--- config.mk ---
export PLATFORM = ihp-sg13g2
export DESIGN_NAME = load_store_unit
export DESIGN_NICKNAME = d
export VERILOG_FILES = /design/src/rtl/load_store_unit.sv
export SDC_FILE = /design/constraint.sdc
export NUM_CORES = 1
export LEC_CHECK = 0
export BUFFER_PORTS_ARGS = -buffer_cell sg13g2_buf_4
export CORE_MARGIN = 25
export CORE_UTILIZATION = 56
export DETAILED_ROUTE_END_ITERATION = 12
export GPL_TIMING_DRIVEN = 0
export HOLD_SLACK_MARGIN = 0.05
export PLACE_DENSITY = 0.88
export SLEW_MARGIN = 10
export SYNTH_ARGS = -nofsm -noshare
export SYNTH_HDL_FRONTEND = slang
export SYNTH_SLANG_ARGS = --single-unit
export TNS_END_PERCENT = 10
--- constraint.sdc ---
create_clock -name clk -period 1.85 [get_ports clk]
set_input_delay 0.0925 -clock clk [delete_from_list [all_inputs] [get_ports clk]]
set_output_delay 0.0925 -clock clk [all_outputs]
set_load 0.005 [all_outputs]
--- src/rtl/load_store_unit.sv ---
// load_store_unit: translates RISC-V load/store requests into aligned word
// accesses with byte enables. Sub-word loads are lane-selected and extended.
// Sub-word stores are lane-replicated. Misaligned or illegal accesses are
// answered with an error response and never reach memory.
module load_store_unit #(
    parameter int ADDR_WIDTH = 32
) (
    input  logic                  clk,
    input  logic                  reset,
    input  logic                  req_valid,
    output logic                  req_ready,
    input  logic                  req_write,
    input  logic [2:0]            req_funct3,
    input  logic [ADDR_WIDTH-1:0] req_addr,
    input  logic [31:0]           req_wdata,
    output logic                  resp_valid,
    output logic [31:0]           resp_rdata,
    output logic                  resp_error,
    output logic                  mem_req,
    output logic                  mem_we,
    output logic [ADDR_WIDTH-1:0] mem_addr,
    output logic [3:0]            mem_be,
    output logic [31:0]           mem_wdata,
    input  logic                  mem_ack,
    input  logic [31:0]           mem_rdata
);

    typedef enum logic [1:0] {
        ST_IDLE   = 2'd0,
        ST_ACCESS = 2'd1,
        ST_RESP   = 2'd2
    } state_t;

    state_t                  state_r;
    logic                    write_r;
    logic [2:0]              funct3_r;
    logic [1:0]              lane_r;
    logic                    mem_req_r;
    logic                    mem_we_r;
    logic [ADDR_WIDTH-1:0]   mem_addr_r;
    logic [3:0]              mem_be_r;
    logic [31:0]             mem_wdata_r;
    logic                    resp_valid_r;
    logic [31:0]             resp_rdata_r;
    logic                    resp_error_r;

    logic                    err_s;
    logic [3:0]              be_s;
    logic [31:0]             wdata_s;
    logic [7:0]              byte_s;
    logic [15:0]             half_s;
    logic [31:0]             load_s;

    // Ready depends on reset directly so it is low for the whole reset cycle.
    assign req_ready  = (state_r == ST_IDLE) && !reset;

    assign resp_valid = resp_valid_r;
    assign resp_rdata = resp_rdata_r;
    assign resp_error = resp_error_r;
    assign mem_req    = mem_req_r;
    assign mem_we     = mem_we_r;
    assign mem_addr   = mem_addr_r;
    assign mem_be     = mem_be_r;
    assign mem_wdata  = mem_wdata_r;

    // Classify the incoming request: error, byte enables and replicated store data.
    always_comb begin
        err_s   = 1'b0;
        be_s    = 4'b0000;
        wdata_s = req_wdata;
        case (req_funct3)
            3'b000, 3'b100: be_s = 4'b0001 << req_addr[1:0];
            3'b001, 3'b101: be_s = req_addr[1] ? 4'b1100 : 4'b0011;
            3'b010:         be_s = 4'b1111;
            default:        be_s = 4'b0000;
        endcase
        case (req_funct3[1:0])
            2'b00:   wdata_s = {4{req_wdata[7:0]}};
            2'b01:   wdata_s = {2{req_wdata[15:0]}};
            default: wdata_s = req_wdata;
        endcase
        // 011/110/111 are not loads or stores; unsigned variants exist only for loads.
        if ((req_funct3 == 3'b011) || (req_funct3[2:1] == 2'b11) ||
            (req_funct3[2] && req_write)) begin
            err_s = 1'b1;
        end else if ((req_funct3[1:0] == 2'b01) && req_addr[0]) begin
            err_s = 1'b1;
        end else if ((req_funct3 == 3'b010) && (req_addr[1:0] != 2'b00)) begin
            err_s = 1'b1;
        end else begin
            err_s = 1'b0;
        end
    end

    // Pick the addressed lane out of the returned word and extend it.
    always_comb begin
        byte_s = 8'h00;
        half_s = 16'h0000;
        load_s = 32'h0000_0000;
        case (lane_r)
            2'd0:    byte_s = mem_rdata[7:0];
            2'd1:    byte_s = mem_rdata[15:8];
            2'd2:    byte_s = mem_rdata[23:16];
            2'd3:    byte_s = mem_rdata[31:24];
            default: byte_s = 8'h00;
        endcase
        if (lane_r[1]) begin
            half_s = mem_rdata[31:16];
        end else begin
            half_s = mem_rdata[15:0];
        end
        if (write_r) begin
            load_s = 32'h0000_0000;
        end else begin
            case (funct3_r)
                3'b000:  load_s = {{24{byte_s[7]}}, byte_s};
                3'b100:  load_s = {24'h00_0000, byte_s};
                3'b001:  load_s = {{16{half_s[15]}}, half_s};
                3'b101:  load_s = {16'h0000, half_s};
                3'b010:  load_s = mem_rdata;
                default: load_s = 32'h0000_0000;
            endcase
        end
    end

    // Control FSM with all memory-side and response outputs registered.
    always_ff @(posedge clk) begin
        if (reset) begin
            state_r      <= ST_IDLE;
            write_r      <= 1'b0;
            funct3_r     <= 3'b000;
            lane_r       <= 2'b00;
            mem_req_r    <= 1'b0;
            mem_we_r     <= 1'b0;
            mem_addr_r   <= '0;
            mem_be_r     <= 4'b0000;
            mem_wdata_r  <= 32'h0000_0000;
            resp_valid_r <= 1'b0;
            resp_rdata_r <= 32'h0000_0000;
            resp_error_r <= 1'b0;
        end else begin
            case (state_r)
                ST_IDLE: begin
                    resp_valid_r <= 1'b0;
                    if (req_valid) begin
                        write_r  <= req_write;
                        funct3_r <= req_funct3;
                        lane_r   <= req_addr[1:0];
                        if (err_s) begin
                            state_r      <= ST_RESP;
                            resp_valid_r <= 1'b1;
                            resp_error_r <= 1'b1;
                            resp_rdata_r <= 32'h0000_0000;
                        end else begin
                            state_r     <= ST_ACCESS;
                            mem_req_r   <= 1'b1;
                            mem_we_r    <= req_write;
                            mem_addr_r  <= {req_addr[ADDR_WIDTH-1:2], 2'b00};
                            mem_be_r    <= be_s;
                            mem_wdata_r <= wdata_s;
                        end
                    end
                end
                ST_ACCESS: begin
                    if (mem_ack) begin
                        state_r      <= ST_RESP;
                        mem_req_r    <= 1'b0;
                        mem_we_r     <= 1'b0;
                        resp_valid_r <= 1'b1;
                        resp_error_r <= 1'b0;
                        resp_rdata_r <= load_s;
                    end
                end
                ST_RESP: begin
                    state_r      <= ST_IDLE;
                    resp_valid_r <= 1'b0;
                end
                default: begin
                    state_r      <= ST_IDLE;
                    mem_req_r    <= 1'b0;
                    mem_we_r     <= 1'b0;
                    resp_valid_r <= 1'b0;
                end
            endcase
        end
    end

endmodule

==> results of run 1 <==
==> flip-flops by register name (all words and copies together) (netlist names) <==
name / flops
mem_req: 1
lane_r: 2
resp_valid: 1
mem_wdata: 32
resp_rdata: 32
state_r: 2
mem_be: 4
mem_addr: 30
funct3_r: 3
resp_error: 1
write_r: 1
mem_we: 1
==> power groups by stage <==
stage          clock [mW]  sequential [mW]  combinational (mW)
2_1_floorplan           0             3.40               0.315
5_1_grt              1.35             3.38               0.907
3_5_place_dp            0             3.41               0.664
3_3_place_gp            0             3.41               0.621
4_1_cts              1.25             3.37               0.796
6_report             1.26             3.38               0.853
==> through the flow <==
step,hold slack (ns),setup WS [ns]
2_1_floorplan,0.198,0.825
3_3_place_gp,0.263,0.734
3_5_place_dp,0.267,0.304
4_1_cts,0.0503,0.234
5_1_grt,0.0537,0.00583
6_report,0.0658,0.101
==> per-layer routing <==
layer | global-route usage | routed length [um]
Metal4 | 0.0199 | 3680
Metal2 | 0.381 | 18800
Metal3 | 0.181 | 13300
Metal5 | 0 | 90
==> path summary, 6_finish.rpt <==
path | end | startpoint | depth (start not counted) | slack [ns]
hold reg to reg | resp_rdata[2]$_SDFFE_PP0P_ | resp_rdata[2]$_SDFFE_PP0P_ | 2 | 0.29
hold / removal | mem_wdata[12]$_SDFFE_PP0P_ | req_wdata[12] | 4 | 0.07
setup reg to reg | mem_wdata[23]$_SDFFE_PP0P_ | state_r[1]$_SDFFE_PP0P_ | 11 | 0.12
setup / recovery | mem_wdata[23]$_SDFFE_PP0P_ | req_funct3[0] | 12 | 0.10
==> worst max-delay path: stages <==
cell and delay, ns:
dlygate4sd3_1 0.37, buf_4 0.12, a221oi_1 0.10, a21oi_2 0.16
nand2b_1 0.11, buf_2 0.12, buf_8 0.10, buf_1 0.18
buf_8 0.13, buf_1 0.19, nor2_1 0.09, nor3_1 0.16
==> cells in the mapped netlist <==
library cell | count | area [sq um]
nand2_1 | 139 | 1010
dfrbpq_1 | 110 | 5390
a21oi_1 | 85 | 771
nor2_1 | 45 | 327
mux2_1 | 27 | 490
a21o_1 | 26 | 330
buf_1 | 20 | 145
nor3_1 | 20 | 181
o21ai_1 | 18 | 163
buf_2 | 17 | 154
a21oi_2 | 12 | 174
and2_1 | 12 | 109
a22oi_1 | 11 | 119
a221oi_1 | 10 | 145
nor2b_1 | 10 | 90.7
buf_8 | 9 | 212
buf_4 | 5 | 72.6
inv_1 | 4 | 21.8
nand2b_1 | 3 | 27.2
nor2_2 | 3 | 32.7
nand3_1 | 2 | 18.1
nor2b_2 | 2 | 25.4
buf_16 | 1 | 45.4
inv_2 | 1 | 7.26
nand2_2 | 1 | 10.9
nand3b_1 | 1 | 12.7
or2_1 | 1 | 9.07
tiehi | 1 | 7.26
tielo | 1 | 7.26
==> timing repair <==
item                                   CTS  global route
endpoints found under the hold margin   92             2
hold buffers                            88             2
setup buffers                            0             0
==> final cells by class <==
class / count / area [sq um] / share of cell area
Timing Repair Buffer: 331 / 4700 / 0.294
Inverter: 5 / 29.0 / 0.00181
Clock buffer: 17 / 392 / 0.0245
Tie cell: 112 / 813 / 0.0508
Multi-Input combinational cell: 428 / 4050 / 0.253
Buffer: 52 / 630 / 0.0393
Clock inverter: 2 / 10.9 / 0.000680
Sequential cell: 110 / 5390 / 0.337
==> kinds of logic after synthesis <==
family                 after synthesis  share of synthesized area
multiplexers                        27                     0.0485
AO/OA/AOI/OAI                      162                      0.169
AND/OR/NAND/NOR                    239                      0.183
buffers and inverters               57                     0.0652
flip-flops                         110                      0.533
other                                2                    0.00144
==> flow_summary.yaml, run 1 <==
run_status:
  status: "finished, violations left"
  violations: "max-fanout violations"
timing:
  fin_setup_tns_ns: 0
  fin_crit_sh: 0.945
  clock.fmax_mhz: 572
  hold_viol: 0
  final.min_clock_period_ns: 1.75
  drv_fanout: 1
  tightest_slew_ns: 0.343
  max_slew_margin: 0.863
  maxSlewViolCount: 0
  rsz0062_at_grt: "false"
  skew_ns: 0.00738
  setup_viol: 0
detailed_routing:
  drc: 0
  ant_nets: 0
  viasPerCell: 6.17
  vias: 6521
  drt_iter0_markers: 637
  wire_per_inst_um: 33.9
  dr.pass1.iters: 5
  routed_wirelength_um: 35900
place:
  place_area_sq_um: 14100
  gp_congestion: 0.595
  port_buffers: 204
  hpwl_um: 23500
  dp.cells: 948
finish:
  drive_above_1_share: 0.257
  final_util: 0.907
  fill_cells: 494
  post_layout_nonfiller_instances: 1057
  antennaDiodeCount: 0
  synthToLayoutAreaGrowth_pct: 58.4
  fin_nets: 1161
  stdcell_area_sq_um: 16000
  final_cell_mix: "210 x buf_4, 139 x nand2_1, 110 x dfrbpq_1, 110 x tiehi, 90 x dlygate4sd3_1"
  layout_commonest_cell: "buf_4"
power_and_ir_drop:
  total_leakage_power_nw: 276
  netSwitchingFraction: 0.190
  totalPowerFinal_mw: 5.49
  max-vdd-ir-drop_uv: 4360
  power.density_nw_per_um2: 343
  comb_power_share: 0.155
  internal_power_mw: 4.45
  switching_power_mw: 1.05
  p_seq_frac: 0.615
  p_clk_frac: 0.229
setup_path:
  crit_arrival_ns: 1.92
  cp-start-kind: "input port"
  crit_fanout: 8
  required_ns: 2.02
  cp-end-kind: "flop"
  criticalPathCategory: "in -> reg"
die:
  io_pins: 209
  coreArea_sq_um: 17700
  die_area_sq_um: 34000
  num_rows: 35
  start_util: 0.573
  dieHeight_um: 184
  die_w_um: 184
  tapCellCount: 0
cts:
  cts_root_buf: "buf_4"
  cts_resized: 0
  clock_sinks: 110
  cts_max_level: 4
  cts_tree: "built"
  clockBufferDepth: 2
  cts-buffers-inserted: 17
  path_clk_slew_ns: 0.04
  clk_latency_ns: 0.34
global_routing:
  grt_pass1_wl_um: 51900
  antenna_found_initial: 0
  grt_util_all_layers: 0.139
  grt_max_degree: 17
  grt_overflow: 0
  grt_pass1_vias: 6405
yosys:
  yosysWarnings: 1
  netlist_instances: 597
  avgSynthCellArea_sq_um: 16.9
  yosysSeqAreaShare: 0.533
  netlist_area_sq_um: 10100
  ys_ff_latch: 110
  synth_cell_types: 29
run:
  drv_cap: 0
min_path:
  hold_path_class: "in -> reg"
Note: power is estimated with default switching activity, not from simulation.
==> run 2: changes to the inputs <==
- ABC_CLOCK_PERIOD_IN_PS: not set -> 1600
- BUFFER_PORTS_ARGS: -buffer_cell sg13g2_buf_4 -> not set
- DONT_BUFFER_PORTS: not set -> 1
- PLACE_DENSITY: 0.88 -> 0.78
- clock period: 1.85 -> 1.6 ns (I/O delays scaled with it)
==> run 2 against run 1 <==
Effect of this change: the flow still finishes with violations (max-fanout violations); critical path depth decreased by 5; power increased by 10%; clock power grew 11%; sequential share of layout area increased by 6.3 points; die area stayed put; global-route usage down 2.4 points; worst hold slack worse by 0.039 ns; combinational power down 15%; register-to-register slack worse by 0.05 ns; flip-flop and latch count did not move; design area down 16%; setup slack worse by 0.032 ns.
==> flow_summary.yaml, run 2 (synthesis gave the netlist of run 1 again) <==
run_status:
  status: "finished, violations left"
  violations: "max-fanout violations"
cts:
  cts_setup_buffers: 0
  clockBufferDepth: 2
  clk_latency_ns: 0.33
  path_clk_slew_ns: 0.04
  cts_root_buf: "buf_4"
  cts_max_level: 4
  cts-buffers-inserted: 17
  clock_sinks: 110
  cts_tree: "built"
place:
  gp_congestion: 0.600
  hpwl_um: 21600
  port_buffers: 0
  dp.cells: 744
power_and_ir_drop:
  power.density_nw_per_um2: 448
  comb_power_share: 0.120
  p_seq_frac: 0.650
  switching_power_mw: 1.06
  totalPowerFinal_mw: 6.04
  max-vdd-ir-drop_uv: 4920
  internal_power_mw: 4.98
  total_leakage_power_nw: 372
  p_clk_frac: 0.231
  netSwitchingFraction: 0.176
setup_path:
  cp-start-kind: "flop"
  criticalPathCategory: "reg -> reg"
  crit_arrival_ns: 1.74
  max_stage_delay_ns: 0.39
  slowest_stage: "dlygate4sd3_1"
  critPathMostFrequentCell: "dlygate4sd3_1"
  rr_worst_depth: 7
  cp_cell_sequence: "nor2_2, and2_1, buf_4, nand2_1, dlygate4sd3_1, a21oi_1, dlygate4sd3_1"
  crit_fanout: 8
  cp-end-kind: "flop"
  required_ns: 1.81
die:
  start_util: 0.573
  io_pins: 209
  die_area_sq_um: 34000
  coreArea_sq_um: 17700
  num_rows: 35
  dieHeight_um: 184
  die_w_um: 184
  tapCellCount: 0
detailed_routing:
  dr.pass1.iters: 5
  vias: 5454
  routed_wirelength_um: 29300
  drc: 0
  ant_nets: 0
  drt_iter0_markers: 447
  viasPerCell: 6.21
  wire_per_inst_um: 33.4
finish:
  antennaDiodeCount: 0
  post_layout_nonfiller_instances: 878
  drive_above_1_share: 0.0854
  fin_nets: 982
  layout_commonest_cell: "nand2_1"
  final_cell_mix: "139 x nand2_1, 114 x dlygate4sd3_1, 110 x dfrbpq_1, 110 x tiehi, 85 x a21oi_1"
  synthToLayoutAreaGrowth_pct: 33.3
  final_util: 0.763
timing:
  final.min_clock_period_ns: 1.53
  fin_crit_sh: 0.957
  clock.fmax_mhz: 653
  maxSlewViolCount: 0
  hold_viol: 0
  skew_ns: 0.00757
  fin_setup_tns_ns: 0
  setup_viol: 0
  rsz0062_at_grt: "false"
  max_slew_margin: 0.868
  drv_fanout: 1
  tightest_slew_ns: 0.331
min_path:
  hold_path_class: "in -> reg"
  hold_path_depth: 4
global_routing:
  grt_overflow: 0
  grt_util_metal4: 0.00439
  grt_pass1_wl_um: 42900
  antenna_found_initial: 0
  metal3_usage: 0.167
  grt.metal2_usage: 0.305
  grt_busiest_layer: "Metal2"
  grt_pass1_vias: 5373
  grt_util_all_layers: 0.115
  grt_max_degree: 17
run:
  drv_cap: 0
-- run 2: final timing paths --
check / from / end / slack [ns]
setup reg to reg: state_r[1]$_SDFFE_PP0P_ / write_r$_SDFFE_PP0P_ / 0.07
hold reg to reg: resp_rdata[2]$_SDFFE_PP0P_ / resp_rdata[2]$_SDFFE_PP0P_ / 0.31
setup / recovery: state_r[1]$_SDFFE_PP0P_ / write_r$_SDFFE_PP0P_ / 0.07
hold / removal: req_funct3[1] / mem_be[3]$_SDFFE_PP0P_ / 0.03
-- run 2: power by group through the flow --
stage | Sequential [mW] | Clock, mW | Combinational [mW]
global route | 3.93 | 1.51 | 0.781
finish | 3.92 | 1.40 | 0.722
detailed placement | 3.97 | 0 | 0.476
global placement | 3.97 | 0 | 0.430
floorplan | 3.93 | 0 | 0.364
CTS | 3.93 | 1.43 | 0.687
-- run 2: area by class of cell --
cell class	count	area (sq um)
plain buffers	52	637
clock buffers	17	392
clock inverters	2	10.9
fillers	694	4180
inverters	5	29.0
multi-input cells	428	4050
flip-flops and latches	110	5390
tie cells	112	813
repair buffers	152	2160
-- run 2: critical path, delay by kind of cell (launching register included) --
kind / cells / cell delay, ns
AO/OA/AOI/OAI: 1 / 0.07
buffers and inverters: 3 / 0.88
flip-flops: 1 / 0.21
AND/OR/NAND/NOR: 3 / 0.25
-- run 2: layer usage --
metal	routed length (um)	part of all wire
Metal2	15500	0.53
Metal3	12000	0.41
Metal4	1790	0.061
Metal5	90	0.0031
-- run 2: timing repair --
action / CTS / global route
setup endpoints to repair: 1 / 23
gates resized for setup: 1 / 8
endpoints found under the hold margin: 108 / 0
hold buffers: 116 / 0
-- run 2: stage by stage --
step                setup WS (ns)  cell area, sq um  hold slack, ns
global placement            0.473             10900           0.189
global route              0.00315             13500          0.0815
detailed placement        0.00977             11200           0.189
floorplan                   0.575             10900           0.186
CTS                        0.0246             13500          0.0508
finish                     0.0694             13500          0.0265
==> run 3: changes to the inputs <==
- CORE_UTILIZATION: 56 -> 45
- PLACE_DENSITY: 0.78 -> 0.68
==> run 3 against run 2 <==
Effect of this change: the flow still finishes with violations (max-fanout violations); maximum frequency rose by 2.7%; sequential share of layout area is 0.54 points lower; core utilization decreased by 14 points; flip-flop and latch count unchanged; worst hold slack better by 0.035 ns; clock power grew 62%; setup slack improved by 0.040 ns; power increased by 14%; non-clock buffer count shrank 10; critical path type unchanged; critical endpoint is now mem_addr[20]$_SDFFE_PP0P_; largest cell class unchanged.
==> flow_summary.yaml, run 3 (synthesis gave the netlist of run 1 again) <==
global_routing:
  grt_pass1_vias: 5100
  antenna_found_initial: 1
  grt_pass1_wl_um: 41800
  grt_overflow: 0
  grt_max_degree: 17
  grt_util_all_layers: 0.0972
finish:
  fill_cells: 1069
  final_cell_mix: "139 x nand2_1, 110 x dfrbpq_1, 110 x tiehi"
  final_util: 0.620
  multi_input_area_sq_um: 4050
  fin_nets: 972
  seqCellArea_sq_um: 5390
  antennaDiodeCount: 0
  layout_commonest_cell: "nand2_1"
  synthToLayoutAreaGrowth_pct: 35.1
  drive_above_1_share: 0.0818
min_path:
  hold_path_class: "in -> reg"
  hold_path_depth: 3
setup_path:
  crit_fanout: 8
  cp-end-kind: "flop"
  criticalPathCategory: "reg -> reg"
  required_ns: 1.77
  rr_worst_depth: 9
  crit_arrival_ns: 1.66
  cp-start-kind: "flop"
timing:
  tightest_slew_ns: 0.339
  rsz0062_at_grt: "false"
  clock.fmax_mhz: 671
  drv_fanout: 1
  max_slew_margin: 0.865
  maxSlewViolCount: 0
  hold_viol: 0
  final.min_clock_period_ns: 1.49
  setup_viol: 0
  skew_ns: 0.0127
  fin_crit_sh: 0.932
die:
  start_util: 0.459
  coreArea_sq_um: 22000
  tapCellCount: 0
  io_pins: 209
  num_rows: 39
  die_area_sq_um: 40000
  die_w_um: 200
  dieHeight_um: 200
cts:
  cts_tree: "built"
  cts_setup_buffers: 0
  cts-buffers-inserted: 17
  clock_sinks: 110
  path_clk_slew_ns: 0.03
  cts_max_level: 4
  clk_latency_ns: 0.30
  cts_root_buf: "buf_8"
  clockBufferDepth: 2
power_and_ir_drop:
  power.density_nw_per_um2: 504
  total_leakage_power_nw: 628
  totalPowerFinal_mw: 6.88
  max-vdd-ir-drop_uv: 10600
detailed_routing:
  wire_per_inst_um: 33.9
  routed_wirelength_um: 29400
  dr.pass1.iters: 5
  vias: 5133
  drt_iter0_markers: 325
  drc: 0
  ant_nets: 0
  viasPerCell: 5.91
run_status:
  status: "finished, violations left"
  violations: "max-fanout violations"
place:
  gp_congestion: 0.610
  hpwl_um: 22100
  port_buffers: 0
run:
  drv_cap: 0
run 3: cell types whose count changed in the layout (fill, tap and decap cells not counted), sizes merged:
cell,previous run,this run
dlygate4sd2,1,0
dlygate4sd3,114,105
run 3: area by class of cell:
class	instances	share of cell area
Sequential cell	110	0.395
Multi-Input combinational cell	428	0.296
Timing Repair Buffer	142	0.146
Tie cell	112	0.0595
Clock buffer	17	0.0549
Buffer	52	0.0461
Inverter	5	0.00213
Clock inverter	2	0.000797
run 3: path summary, 6_finish.rpt:
check	slack, ns	to	from
min reg2reg	0.31	resp_rdata[3]$_SDFFE_PP0P_	resp_rdata[3]$_SDFFE_PP0P_
max reg2reg	0.11	mem_addr[20]$_SDFFE_PP0P_	state_r[1]$_SDFFE_PP0P_
max	0.11	mem_addr[20]$_SDFFE_PP0P_	state_r[1]$_SDFFE_PP0P_
min	0.06	mem_be[2]$_SDFFE_PP0P_	req_addr[0]
run 3: stage by stage:
step                      area, sq um  hold WS, ns  worst slack [ns]  cells  TNS [ns]
after floorplan                 10900        0.186             0.575    707         0
after global placement          10900        0.189             0.470    707         0
after detailed placement        11200        0.188           -0.0236    744   -0.0757
after CTS                       13600       0.0508            0.0473    867         0
after global routing            13700       0.0523           0.00903    868         0
final                           13700       0.0615             0.110    868         0
run 3: report_power, final:
part           internal [mW]  switching, mW  total [mW]
clock                   1.50          0.766        2.27
combinational          0.334          0.346       0.681
sequential              3.87         0.0660        3.93
run 3: layer usage:
metal | GRT usage | vias up | routed length [um]
Metal5 | 0 | - | 2
Metal4 | 0.00179 | 2 | 1050
Metal3 | 0.148 | 177 | 12500
Metal2 | 0.251 | 2412 | 15900
Metal1 | - | 2542 | -
run 3: worst max-delay path, stage by stage, from the launching register on:
cell      delay, ns
dfrbpq_1       0.22
nor2_2         0.10
nand2_2        0.14
nor2_2         0.14
buf_8          0.11
buf_2          0.17
buf_8          0.12
buf_1          0.18
nand2_1        0.10
a21oi_1        0.08
run 3: repair_timing:
item	in CTS	in global routing
resized for setup	2	1
setup endpoints to repair	12	6
hold buffers	104	1
endpoints found under the hold margin	107	1
gates cloned	0	0
